<file path="config.mk">
export PLATFORM = ihp-sg13g2
export DESIGN_NAME = cmp_share_sequencer
export DESIGN_NICKNAME = d
export VERILOG_FILES = /design/src/rtl/cmp_pkg.sv /design/src/rtl/cmp_4bit.sv /design/src/rtl/cmp_rr_arb.sv /design/src/rtl/cmp_share_sequencer.sv
export SDC_FILE = /design/constraint.sdc
export NUM_CORES = 1
export LEC_CHECK = 0
export ABC_AREA = 1
export BUFFER_PORTS_ARGS = -buffer_cell sg13g2_buf_2
export CAP_MARGIN = 20
export CORE_ASPECT_RATIO = 0.6
export CORE_MARGIN = 24
export CORE_UTILIZATION = 35
export CTS_BUF_LIST = sg13g2_buf_8
export DETAILED_ROUTE_END_ITERATION = 8
export HOLD_SLACK_MARGIN = 0.12
export PLACE_DENSITY_LB_ADDON = 0.05
export SLEW_MARGIN = 20
export SYNTH_ARGS = -nofsm -noshare
export SYNTH_HDL_FRONTEND = slang
export SYNTH_SLANG_ARGS = --single-unit
</file>
<file path="constraint.sdc">
create_clock -name clk -period 1.5 [get_ports clk]
set_input_delay 0.075 -clock clk [delete_from_list [all_inputs] [get_ports clk]]
set_output_delay 0.075 -clock clk [all_outputs]
set_load 0.05 [all_outputs]
</file>
<file path="src/rtl/cmp_pkg.sv">
// Shared types and default sizing for the shared-comparator sequencer.
package cmp_pkg;

    localparam int unsigned N_REQ_DEF = 4;
    localparam int unsigned WIDTH_DEF = 8;
    localparam int unsigned NIB       = WIDTH_DEF / 4;
    localparam int unsigned IDW       = $clog2(N_REQ_DEF);

    typedef enum logic [1:0] {
        IDLE = 2'd0,
        RUN  = 2'd1,
        RESP = 2'd2
    } state_t;

endpackage

</file>
<file path="src/rtl/cmp_4bit.sv">
// Existing combinational 4-bit magnitude comparator macro.
// Its gt output asserts when b exceeds a; lt asserts when a exceeds b.
module cmp_4bit (
    input  logic [3:0] a,
    input  logic [3:0] b,
    output logic       gt,
    output logic       eq,
    output logic       lt
);

    assign gt = (b > a);
    assign eq = (a == b);
    assign lt = (a > b);

endmodule

</file>
<file path="src/rtl/cmp_rr_arb.sv">
// Combinational round-robin pick: first valid requester after last_grant,
// searching upward and wrapping modulo N_REQ.
module cmp_rr_arb #(
    parameter int unsigned N_REQ = 4
) (
    input  logic [N_REQ-1:0]         req,
    input  logic [$clog2(N_REQ)-1:0] last_grant,
    output logic [N_REQ-1:0]         grant,
    output logic [$clog2(N_REQ)-1:0] grant_idx
);

    localparam int unsigned IW = $clog2(N_REQ);

    logic found;

    always_comb begin
        // NOTE: every output gets a default first so no path through the loop can infer a latch.
        grant     = '0;
        grant_idx = '0;
        found     = 1'b0;
        for (int unsigned off = 1; off <= N_REQ; off++) begin
            int unsigned idx;
            idx = (int'(last_grant) + off) % N_REQ;
            if (!found && req[idx]) begin
                found      = 1'b1;
                grant[idx] = 1'b1;
                grant_idx  = IW'(idx);
            end
        end
    end

endmodule

</file>
<file path="src/rtl/cmp_share_sequencer.sv">
// Round-robin sharing of one cmp_4bit between requesters; operands are compared
// one nibble per cycle, MSB first, stopping at the first unequal nibble.
module cmp_share_sequencer
    import cmp_pkg::*;
#(
    parameter int unsigned N_REQ = N_REQ_DEF,
    parameter int unsigned WIDTH = WIDTH_DEF
) (
    input  logic                     clk,
    input  logic                     rst_n,
    input  logic [N_REQ-1:0]         req_valid,
    output logic [N_REQ-1:0]         req_ready,
    input  logic [N_REQ*WIDTH-1:0]   req_a,
    input  logic [N_REQ*WIDTH-1:0]   req_b,
    output logic                     rsp_valid,
    input  logic                     rsp_ready,
    output logic [$clog2(N_REQ)-1:0] rsp_id,
    output logic                     rsp_gt,
    output logic                     rsp_eq,
    output logic                     rsp_lt
);

    localparam int unsigned NIBS = WIDTH / 4;
    localparam int unsigned ID_W = $clog2(N_REQ);
    localparam int unsigned NB_W = (NIBS > 1) ? $clog2(NIBS) : 1;

    state_t            state_q, state_d;
    logic [WIDTH-1:0]  a_q, a_d, b_q, b_d;
    logic [ID_W-1:0]   id_q, id_d, last_q, last_d;
    logic [NB_W-1:0]   nib_q, nib_d;
    logic              gt_acc_q, gt_acc_d, eq_acc_q, eq_acc_d, lt_acc_q, lt_acc_d;
    logic              rsp_valid_q, rsp_valid_d;
    logic [ID_W-1:0]   rsp_id_q, rsp_id_d;
    logic              rsp_gt_q, rsp_gt_d, rsp_eq_q, rsp_eq_d, rsp_lt_q, rsp_lt_d;

    logic [N_REQ-1:0]  grant;
    logic [ID_W-1:0]   grant_idx;
    logic [3:0]        nib_a, nib_b;
    logic              gt_n, eq_n, lt_n;
    logic              gt_new, eq_new, lt_new;

    cmp_rr_arb #(.N_REQ(N_REQ)) u_arb (
        .req        (req_valid),
        .last_grant (last_q),
        .grant      (grant),
        .grant_idx  (grant_idx)
    );

    assign nib_a = a_q[{nib_q, 2'b00} +: 4];
    assign nib_b = b_q[{nib_q, 2'b00} +: 4];

    // Operands are swapped at the macro so its gt/lt read as a>b / a<b here.
    cmp_4bit u_cmp (
        .a  (nib_b),
        .b  (nib_a),
        .gt (gt_n),
        .eq (eq_n),
        .lt (lt_n)
    );

    assign gt_new = gt_acc_q | (eq_acc_q & gt_n);
    assign lt_new = lt_acc_q | (eq_acc_q & lt_n);
    assign eq_new = eq_acc_q & eq_n;

    // Grant is only offered in IDLE and never while reset is held.
    assign req_ready = (state_q == IDLE && rst_n) ? grant : '0;

    always_comb begin
        state_d     = state_q;
        a_d         = a_q;
        b_d         = b_q;
        id_d        = id_q;
        last_d      = last_q;
        nib_d       = nib_q;
        gt_acc_d    = gt_acc_q;
        eq_acc_d    = eq_acc_q;
        lt_acc_d    = lt_acc_q;
        rsp_valid_d = rsp_valid_q;
        rsp_id_d    = rsp_id_q;
        rsp_gt_d    = rsp_gt_q;
        rsp_eq_d    = rsp_eq_q;
        rsp_lt_d    = rsp_lt_q;

        case (state_q)
            IDLE: begin
                if (|req_valid) begin
                    for (int unsigned i = 0; i < N_REQ; i++) begin
                        if (grant[i]) begin
                            a_d = req_a[i*WIDTH +: WIDTH];
                            b_d = req_b[i*WIDTH +: WIDTH];
                        end
                    end
                    id_d     = grant_idx;
                    last_d   = grant_idx;
                    nib_d    = NB_W'(NIBS - 1);
                    gt_acc_d = 1'b0;
                    eq_acc_d = 1'b1;
                    lt_acc_d = 1'b0;
                    state_d  = RUN;
                end
            end
            RUN: begin
                gt_acc_d = gt_new;
                eq_acc_d = eq_new;
                lt_acc_d = lt_new;
                if (!eq_new || nib_q == '0) begin
                    rsp_valid_d = 1'b1;
                    rsp_id_d    = id_q;
                    rsp_gt_d    = gt_new;
                    rsp_eq_d    = eq_new;
                    rsp_lt_d    = lt_new;
                    state_d     = RESP;
                end else begin
                    nib_d = nib_q - 1'b1;
                end
            end
            RESP: begin
                if (rsp_ready) begin
                    rsp_valid_d = 1'b0;
                    rsp_gt_d    = 1'b0;
                    rsp_eq_d    = 1'b0;
                    rsp_lt_d    = 1'b0;
                    state_d     = IDLE;
                end
            end
            default: state_d = IDLE;
        endcase
    end

    // NOTE: datapath registers are reset too, so a request in flight at reset leaves no trace.
    always_ff @(posedge clk or negedge rst_n) begin
        if (!rst_n) begin
            state_q     <= IDLE;
            a_q         <= '0;
            b_q         <= '0;
            id_q        <= '0;
            last_q      <= ID_W'(N_REQ - 1);
            nib_q       <= '0;
            gt_acc_q    <= 1'b0;
            eq_acc_q    <= 1'b0;
            lt_acc_q    <= 1'b0;
            rsp_valid_q <= 1'b0;
            rsp_id_q    <= '0;
            rsp_gt_q    <= 1'b0;
            rsp_eq_q    <= 1'b0;
            rsp_lt_q    <= 1'b0;
        end else begin
            // NOTE: non-blocking so every flop samples the pre-edge value of its _d.
            state_q     <= state_d;
            a_q         <= a_d;
            b_q         <= b_d;
            id_q        <= id_d;
            last_q      <= last_d;
            nib_q       <= nib_d;
            gt_acc_q    <= gt_acc_d;
            eq_acc_q    <= eq_acc_d;
            lt_acc_q    <= lt_acc_d;
            rsp_valid_q <= rsp_valid_d;
            rsp_id_q    <= rsp_id_d;
            rsp_gt_q    <= rsp_gt_d;
            rsp_eq_q    <= rsp_eq_d;
            rsp_lt_q    <= rsp_lt_d;
        end
    end

    assign rsp_valid = rsp_valid_q;
    assign rsp_id    = rsp_id_q;
    assign rsp_gt    = rsp_gt_q;
    assign rsp_eq    = rsp_eq_q;
    assign rsp_lt    = rsp_lt_q;

endmodule

</file>
==> results of run 1 <==
==> registers in the layout, indices dropped and copies added (netlist names) <==
register	flops
last_q	2
eq_acc_q	1
rsp_lt	1
rsp_id	2
b_q	8
id_q	2
nib_q	1
lt_acc_q	1
rsp_gt	1
gt_acc_q	1
a_q	8
rsp_valid	1
state_q	2
rsp_eq	1
==> timing repair <==
action	in CTS	in global routing
gates resized for setup	10	49
endpoints found under the hold margin	1	0
pin swaps	1	20
hold buffers	1	0
setup buffers	1	15
endpoints found under the setup margin	10	29
==> cells by family (layout without fill, tap and decap cells) <==
family	after synthesis	count (layout)
flip-flops	32	32
AND/OR/NAND/NOR	245	245
AO/OA/AOI/OAI	48	48
XOR/XNOR	1	1
buffers and inverters	79	234
==> cell usage after synthesis, types with 2 or more instances <==
cell,n
nand2b_1,22
inv_1,60
nor4_1,2
nor2_1,14
buf_1,4
nand3_1,42
nand2_2,8
a21o_1,3
buf_8,7
nor2b_1,8
o21ai_1,21
nor2b_2,10
nor2_2,17
nand2_1,117
dfrbpq_1,32
a21oi_1,22
buf_4,3
inv_2,2
==> layer usage <==
layer   share of wire, %  GRT usage [%]
Metal2                50           13.2
Metal3                49           10.7
Metal4              0.63              0
Metal5                 0              0
==> area by class of cell <==
type                            count  share of cell area (%)
Inverter                           62                    5.46
Timing Repair Buffer              163                    25.1
Sequential cell                    32                    24.5
Multi-Input combinational cell    294                    41.6
Clock buffer                        9                    3.31
==> how the worst max path moves through the flow <==
stage                     startpoint  cells after the start  slack, ns                  to
2_1_floorplan  last_q[0]$_DFFE_PN1P_                     10       0.09        req_ready[1]
3_3_place_gp   last_q[1]$_DFFE_PN1P_                     15      -0.09  b_q[0]$_DFFE_PN0P_
3_5_place_dp   last_q[0]$_DFFE_PN1P_                     16      -0.04  a_q[5]$_DFFE_PN0P_
4_1_cts        last_q[1]$_DFFE_PN1P_                     15      0.006  a_q[5]$_DFFE_PN0P_
5_1_grt        last_q[0]$_DFFE_PN1P_                     16      -0.12  a_q[5]$_DFFE_PN0P_
6_report       last_q[0]$_DFFE_PN1P_                     18      0.001  a_q[6]$_DFFE_PN0P_
==> layout by cell type (no fill, tap or decap) <==
master and n:
nand3b_1 1, buf_8 23, a21oi_2 4, dfrbpq_2 3, buf_4 3, dfrbpq_1 29, and2_1 1, inv_2 4
nand3_1 42, buf_1 55, nand2_1 98, or2_1 1, nor2b_2 11, inv_4 1, nor2_1 8, nand2_2 27
nor3_2 1, nor2b_1 7, buf_2 90, o21ai_1 21, nor4_1 2, a21oi_1 18, nand2b_1 22, xnor2_1 1
inv_1 57, dlygate4sd3_1 1, a21o_1 3, nor2_2 23, a22oi_1 1, nand4_1 1, a221oi_1 1
==> worst max-delay path, delay by kind of cell, from the launching register on <==
family	cells	cell delay (ns)
buffers and inverters	6	0.48
DFF	1	0.19
and+or+nand+nor	12	0.72
==> through the flow <==
step	instance area, sq um	setup TNS [ns]
global placement	5790	-0.466
floorplan	4770	0
CTS	6080	0
detailed placement	5790	-0.124
global route	6410	-1.68
finish	6410	0
==> results.yml, run 1 <==
finish:
  fillerInstances: 848
  instances_no_fill: 560
  multiInputGateArea_sq_um: 2670
  utilization_pct: 49.1
  diodes: 0
  ff_latch_area_sq_um: 1570
  drive_gt1_share_pct: 33.9
  syn_to_final_growth_pct: 34.4
  nNetsFinal: 633
sta:
  post-route-period-util_pct: 99.9
  setup_viol: 0
  max_freq_ghz: 0.667
  slew-limit-headroom_pct: 85.5
  drv_fanout: 0
  skew_ns: 0.00217
  hold_viol: 0
  rsz0062_at_grt: "yes"
  whs_ns: 0.151
  setup_ws_ns: 0.00142
  fin_crit_ns: 1.50
  slew_violations: 0
  worstMarginPinSlew_ns: 0.363
placement:
  post-place-ws_ns: -0.0427
  gp_congestion: 0.551
  place_inst: 536
  dp_hpwl_microns: 9980
  port_buffers: 80
clocking:
  cts_buffer_depth: 2
  clk_pin_slew_worst_paths_ns: 0.03
  cts_num_sinks: 32
  cts_tree: "done"
  cts_buffers: 9
  cts_root_buf: "buf_8"
  cts-htree-levels: 3
  clk_latency_ns: 0.17
routing:
  drt_first_pass_iters: 4
  num_vias: 2828
  dr_wl_metal3_microns: 5960
  dr.first_iter.drc_count: 123
  drcViolationCount: 0
  detail-route-antenna-nets: 0
  wl_metal4_microns: 76
  viasPerCell: 5.05
  drt-total-wl_microns: 12100
  wl_metal2_microns: 6100
  wire_per_inst_microns: 21.7
logic_synthesis:
  synth-compound-area-share_pct: 9.52
  ys.flop_type: "dfrbpq_1"
  synth_top_area_share_pct: 32.9
  synthXorXnorAreaFrac_pct: 0.305
  syn_area_sq_um: 4770
  ys_top_cells_by_area: "dfrbpq_1 33%, nand2_1 18%, nand3_1 8.0%, inv_1 6.9%, a21oi_1 4.2%"
  ys_types: 29
  synth_area_leader_cell: "dfrbpq_1"
  syn_inst: 405
  syn_nets: 476
  ys_seq_elements: 32
  synth_mux_area_share_pct: 0
  ys_warn_count: 1
  seq_area_frac_synth_pct: 32.9
  synth_comb_area_leader: "simple AND/OR/NAND/NOR gates"
  syn_area_per_cell_sq_um: 11.8
  yosys.area_share.simple_pct: 43.7
setup_path:
  worstSetupEndpointType: "flip-flop"
  reg2reg_to: "a_q[6]$_DFFE_PN0P_"
  reg2reg_from: "last_q[0]$_DFFE_PN1P_"
  cp_common_cell: "nand2_2"
  cp_max_fo: 7
  start_kind: "flip-flop"
  critical_path_arrival_ns: 1.55
  path_cells: "buf_8 -> nand2_2 -> inv_2 -> nor2_2 -> nand2_2 -> nand2_2 -> buf_1 -> nand2_2 -> nand3_1 -> buf_4 -> nand2_2 -> buf_8 -> buf_1 -> nand2b_1 -> nand3_1 -> nand2_1 -> nand2_1 -> nand2_1"
  critical_path_class: "flip-flop to flip-flop"
  cp_data_required_time_ns: 1.55
  r2r_slack_ns: 0.001
  crit_slowest_cell: "dfrbpq_2"
  critical_path.max_stage_delay_ns: 0.19
  r2r_cells: 18
floorplan:
  io_pins: 81
  coreArea_sq_um: 13100
  placementRows: 23
  start_util_pct: 36.5
  die_h_microns: 138
  tap_cells: 0
  die_x_microns: 199
  die-area_sq_um: 27500
global_routing:
  grt_use_total_pct: 5.93
  grt_pass1_wl_microns: 18800
  antenna_found_initial: 0
  grt_pass1_vias: 3013
  grt-ovfl-total: 0
  grt_max_degree: 9
run:
  max_cap_viol_count: 0
outcome:
  status: "complete, no violations"
min_path:
  worstHoldPathType: "input pin to asynchronous set/reset pin"
Power of run 1 is left out: the tool's default activity adds up to more than one toggle a clock period on the data nets, which glitch-free logic cannot reach.
==> run 2: changes to the inputs <==
--- a/config.mk
+++ b/config.mk
@@ -8,7 +8,6 @@
 export ABC_AREA = 1
 export BUFFER_PORTS_ARGS = -buffer_cell sg13g2_buf_2
 export CAP_MARGIN = 20
-export CORE_ASPECT_RATIO = 0.6
 export CORE_MARGIN = 24
 export CORE_UTILIZATION = 35
 export CTS_BUF_LIST = sg13g2_buf_8
==> constraint.sdc (replaced) <==
create_clock -name clk -period 1.8 [get_ports clk]
set_input_delay 0.09 -clock clk [delete_from_list [all_inputs] [get_ports clk]]
set_output_delay 0.09 -clock clk [all_outputs]
set_load 0.05 [all_outputs]
==> run 2 against run 1 <==
Compared with the run above: core utilization is 5.8 points lower; register-to-register slack improved by 0.20 ns; via count is 9.2% lower; final area down 11%; cell count decreased by 8.9%; wire length is 9.9% lower; clock skew barely moved; count of clock-buffer cells in the layout is the same.
==> results.yml, run 2 (synthesized netlist as in run 1, its figures left out) <==
routing:
  dr.first_iter.drc_count: 113
  drt-total-wl_microns: 10900
  num_vias: 2567
  viasPerCell: 5.03
  detail-route-antenna-nets: 0
  drcViolationCount: 0
  drt_first_pass_iters: 4
  wire_per_inst_microns: 21.4
floorplan:
  placementRows: 30
  start_util_pct: 36.0
  die-area_sq_um: 27100
  io_pins: 81
  die_x_microns: 165
  die_h_microns: 165
  tap_cells: 0
  coreArea_sq_um: 13200
clocking:
  cts_tree: "done"
  cts-htree-levels: 3
  clk_latency_ns: 0.17
  cts_buffer_depth: 2
  cts_setup_buffers: 0
  clk_pin_slew_worst_paths_ns: 0.02
  cts_num_sinks: 32
  cts_root_buf: "buf_8"
  cts_buffers: 9
finish:
  layout_commonest_cell: "nand2_1"
  instances_no_fill: 510
  nNetsFinal: 583
  largest_registers: "a_q: 8 flops, b_q: 8 flops"
  most-common-layout-cells: "117 x nand2_1, 86 x buf_2, 60 x inv_1"
  drive_gt1_share_pct: 27.3
  syn_to_final_growth_pct: 20.1
  diodes: 0
setup_path:
  critical_path_class: "flip-flop to flip-flop"
  r2r_cells: 13
  critPathBufInv: 2
  path_delay_family: "simple AND/OR/NAND/NOR gates"
  start_kind: "flip-flop"
  reg2reg_from: "last_q[0]$_DFFE_PN1P_"
  critical_path.max_stage_delay_ns: 0.23
  worstSetupEndpointType: "flip-flop"
  cp_max_fo: 8
  cp_common_cell: "nand2_1"
  path_cells: "buf_2 -> xnor2_1 -> nand2_1 -> nand2_2 -> nand3_1 -> nor2_1 -> o21ai_1 -> nand2_2 -> buf_1 -> nor2_1 -> nand2_1 -> nand2_1 -> nand2_1"
  startpoint: "last_q[0]$_DFFE_PN1P_"
  crit_slowest_cell: "dfrbpq_2"
  cp_data_required_time_ns: 1.85
  reg2reg_to: "a_q[4]$_DFFE_PN0P_"
  r2r_slack_ns: 0.20
  critical_path_arrival_ns: 1.65
sta:
  rsz0062_at_grt: "no"
  max_freq_ghz: 0.624
  slew-limit-headroom_pct: 88.3
  setup_viol: 0
  post-route-period-util_pct: 89.0
  fin_tns_setup_ns: 0
  slew_violations: 0
  skew_ns: 0.00255
  worstMarginPinSlew_ns: 0.294
  drv_fanout: 0
  hold_viol: 0
  fin_crit_ns: 1.60
global_routing:
  grt_pass1_vias: 2735
  antenna_found_initial: 0
  grt_use_total_pct: 5.55
  grt_pass1_wl_microns: 16600
  grt-ovfl-total: 0
  grt_max_degree: 9
min_path:
  worstHoldPathType: "input pin to asynchronous set/reset pin"
placement:
  dp_hpwl_microns: 9360
  place_inst: 500
  port_buffers: 80
  gp_congestion: 0.538
outcome:
  status: "complete, no violations"
run:
  max_cap_viol_count: 0
run 2: cell types whose count changed in the layout (fill, tap and decap cells not counted), moves of 3 or more:
| cell | delta |
|---|---|
| nand2_1 | +19 |
| nand2_2 | -19 |
| nor2_1 | +6 |
| buf_8 | -11 |
| a21oi_2 | -4 |
| nor2_2 | -6 |
| buf_1 | -34 |
| buf_2 | -4 |
| a21oi_1 | +4 |
| inv_1 | +3 |
run 2: metal layers:
layer / wire, microns / global-route usage (%)
Metal2: 5890 / 13.3
Metal3: 5000 / 9.34
Metal4: 37 / 0
Metal5: 0 / 0
run 2: how the worst max path moves through the flow:
| stage | endpoint | slack [ns] | depth (start not counted) |
|---|---|---|---|
| 4_1_cts | a_q[0]$_DFFE_PN0P_ | 0.12 | 15 |
| 3_3_place_gp | a_q[7]$_DFFE_PN0P_ | 0.19 | 15 |
| 5_1_grt | rsp_id[1]$_DFFE_PN0P_ | 0.008 | 11 |
| 2_1_floorplan | req_ready[1] | 0.37 | 10 |
| 3_5_place_dp | a_q[2]$_DFFE_PN0P_ | 0.13 | 15 |
| 6_report | a_q[4]$_DFFE_PN0P_ | 0.20 | 13 |
run 2: final cells by class:
cell class,instances,area (sq um)
fill,922,7500
clock buffer,9,212
inverter,62,341
timing repair buffer,113,1050
multi-input combinational,294,2550
sequential,32,1570
run 2: what timing repair did:
| item | 4_1_cts | 5_1_grt |
|---|---|---|
| endpoints found under the setup margin | 0 | 16 |
| gates resized for setup | 0 | 2 |
| hold endpoints to repair | 1 | 0 |
| hold buffers | 1 | 0 |
run 2: worst register-to-register path: stages, from the launching register on:
cell	delay (ns)
dfrbpq_2	0.23
buf_2	0.14
xnor2_1	0.15
nand2_1	0.10
nand2_2	0.05
nand3_1	0.13
nor2_1	0.11
o21ai_1	0.10
nand2_2	0.13
buf_1	0.16
nor2_1	0.06
nand2_1	0.04
nand2_1	0.05
nand2_1	0.03
run 2: through the flow:
| step | setup WS, ns | hold slack (ns) | utilization, % | area, sq um |
|---|---|---|---|---|
| after floorplan | 0.373 | 0.171 | - | 4770 |
| after global placement | 0.186 | 0.247 | 41.5 | 5490 |
| after detailed placement | 0.131 | 0.248 | 41.5 | 5490 |
| after CTS | 0.117 | 0.170 | 43.2 | 5720 |
| after global routing | 0.00849 | 0.176 | 43.3 | 5720 |
| final | 0.198 | 0.177 | 43.3 | 5720 |
Power of run 2 is left out for the same reason.
==> run 3: changes to the inputs <==
--- a/config.mk
+++ b/config.mk
@@ -6,6 +6,7 @@
 export NUM_CORES = 1
 export LEC_CHECK = 0
 export ABC_AREA = 1
+export ABC_CLOCK_PERIOD_IN_PS = 1800
 export BUFFER_PORTS_ARGS = -buffer_cell sg13g2_buf_2
 export CAP_MARGIN = 20
 export CORE_MARGIN = 24
@@ -13,7 +14,7 @@
 export CTS_BUF_LIST = sg13g2_buf_8
 export DETAILED_ROUTE_END_ITERATION = 8
 export HOLD_SLACK_MARGIN = 0.12
-export PLACE_DENSITY_LB_ADDON = 0.05
+export PLACE_DENSITY = 0.6
 export SLEW_MARGIN = 20
 export SYNTH_ARGS = -nofsm -noshare
 export SYNTH_HDL_FRONTEND = slang
==> run 3 against run 2 <==
Compared with the run above: register-to-register slack barely moved; maximum frequency fell by 0.35%; hold slack got worse by 0.013 ns; first-iteration DRC count fell by 1.8%; non-clock buffer count rose by 8.
==> results.yml, run 3 (synthesized netlist as in run 1, its figures left out) <==
finish:
  syn_to_final_growth_pct: 21.0
  layout_commonest_cell: "nand2_1"
  drive_gt1_share_pct: 26.8
  most-common-layout-cells: "117 x nand2_1, 87 x buf_2, 60 x inv_1"
  diodes: 0
  nNetsFinal: 591
  largest_registers: "a_q: 8 flops, b_q: 8 flops"
routing:
  dr_wl_metal3_microns: 4880
  detail-route-antenna-nets: 0
  drcViolationCount: 0
  drt-total-wl_microns: 10700
  dr.first_iter.drc_count: 111
  num_vias: 2686
  wl_metal2_microns: 5680
  wl_metal4_microns: 170
  wire_per_inst_microns: 20.7
  drt_first_pass_iters: 4
  viasPerCell: 5.19
floorplan:
  coreArea_sq_um: 13200
  io_pins: 81
  tap_cells: 0
  die_x_microns: 165
  start_util_pct: 36.0
  die-area_sq_um: 27100
  placementRows: 30
  die_h_microns: 165
setup_path:
  critical_path_arrival_ns: 1.52
  cp_data_required_time_ns: 1.71
  crit_slowest_cell: "dfrbpq_2"
  cp_max_fo: 8
  worstSetupEndpointType: "output port"
  reg2reg_from: "last_q[0]$_DFFE_PN1P_"
  startpoint: "last_q[0]$_DFFE_PN1P_"
  path_cells: "buf_4 -> nor2_2 -> nor2_2 -> nand2_1 -> nand2_2 -> nand2_1 -> nand2_1 -> nand3_1 -> buf_2 -> buf_2 -> a21oi_1 -> buf_4"
  critical_path_class: "flip-flop to output port"
  start_kind: "flip-flop"
  cp_common_cell: "nand2_1"
  critical_path.max_stage_delay_ns: 0.22
global_routing:
  grt_pass1_wl_microns: 16800
  grt_use_total_pct: 5.49
  grt_max_degree: 9
  grt_pass1_vias: 2814
  grt-ovfl-total: 0
  antenna_found_initial: 0
sta:
  fin_crit_ns: 1.61
  setup_viol: 0
  skew_ns: 0.00245
  worstMarginPinSlew_ns: 0.271
  drv_fanout: 0
  fin_tns_setup_ns: 0
  hold_viol: 0
  rsz0062_at_grt: "no"
  slew_violations: 0
  max_freq_ghz: 0.622
  post-route-period-util_pct: 89.3
  slew-limit-headroom_pct: 89.2
placement:
  dp_hpwl_microns: 9220
  port_buffers: 80
  gp_congestion: 0.564
clocking:
  cts_root_buf: "buf_8"
  clk_pin_slew_worst_paths_ns: 0.02
  cts_buffer_depth: 2
  cts_num_sinks: 32
  cts-htree-levels: 3
  cts_buffers: 9
  cts_tree: "done"
  clk_latency_ns: 0.17
min_path:
  worstHoldPathType: "input pin to asynchronous set/reset pin"
run:
  max_cap_viol_count: 0
outcome:
  status: "complete, no violations"
run 3: cell count changes in the layout (fill, tap and decap cells not counted), sizes merged:
cell  previous run  this run
buf            121       129
run 3: routing by layer:
layer,share of wire [%],vias to the layer above,global-route usage [%]
Metal5,0,-,0
Metal4,1.6,0,0
Metal3,45,33,9.48
Metal2,53,1139,12.8
Metal1,-,1514,-
run 3: through the flow:
step | cells | worst slack, ns | hold slack [ns] | instance area [sq um] | utilization (%)
finish | 518 | 0.192 | 0.163 | 5770 | 43.6
global route | 518 | 0.0151 | 0.155 | 5770 | 43.6
CTS | 513 | 0.0871 | 0.159 | 5710 | 43.2
detailed placement | 503 | 0.130 | 0.262 | 5480 | 41.4
global placement | 503 | 0.178 | 0.255 | 5480 | 41.4
floorplan | 405 | 0.373 | 0.171 | 4770 | -
run 3: worst max-delay path, delay by kind of cell, from the launching register on:
kind            cells  cell delay, ns
compound gates      1            0.09
buf+inv             4            0.51
flops               1            0.22
simple gates        7            0.51
run 3: final cells by class:
| type | count | area, sq um |
|---|---|---|
| Timing Repair Buffer | 121 | 1090 |
| Fill cell | 875 | 7460 |
| Clock buffer | 9 | 212 |
| Sequential cell | 32 | 1570 |
| Inverter | 62 | 341 |
| Multi-Input combinational cell | 294 | 2550 |
run 3: path summary, 6_finish.rpt:
path	end	slack [ns]	depth (start not counted)
min	b_q[6]$_DFFE_PN0P_	0.16	1
min reg2reg	rsp_lt$_DFFE_PN0P_	0.29	2
max in group asynchronous	gt_acc_q$_DFFE_PN0P_	1.09	3
max reg2reg	b_q[4]$_DFFE_PN0P_	0.19	14
min in group clk	a_q[6]$_DFFE_PN0P_	0.18	5
max	req_ready[1]	0.19	12
run 3: what timing repair did:
item	CTS	global route
endpoints found under the setup margin	0	19
setup buffers	0	5
hold buffers	1	0
gates resized for setup	0	5
hold endpoints to repair	1	0
Power of run 3 is left out for the same reason.
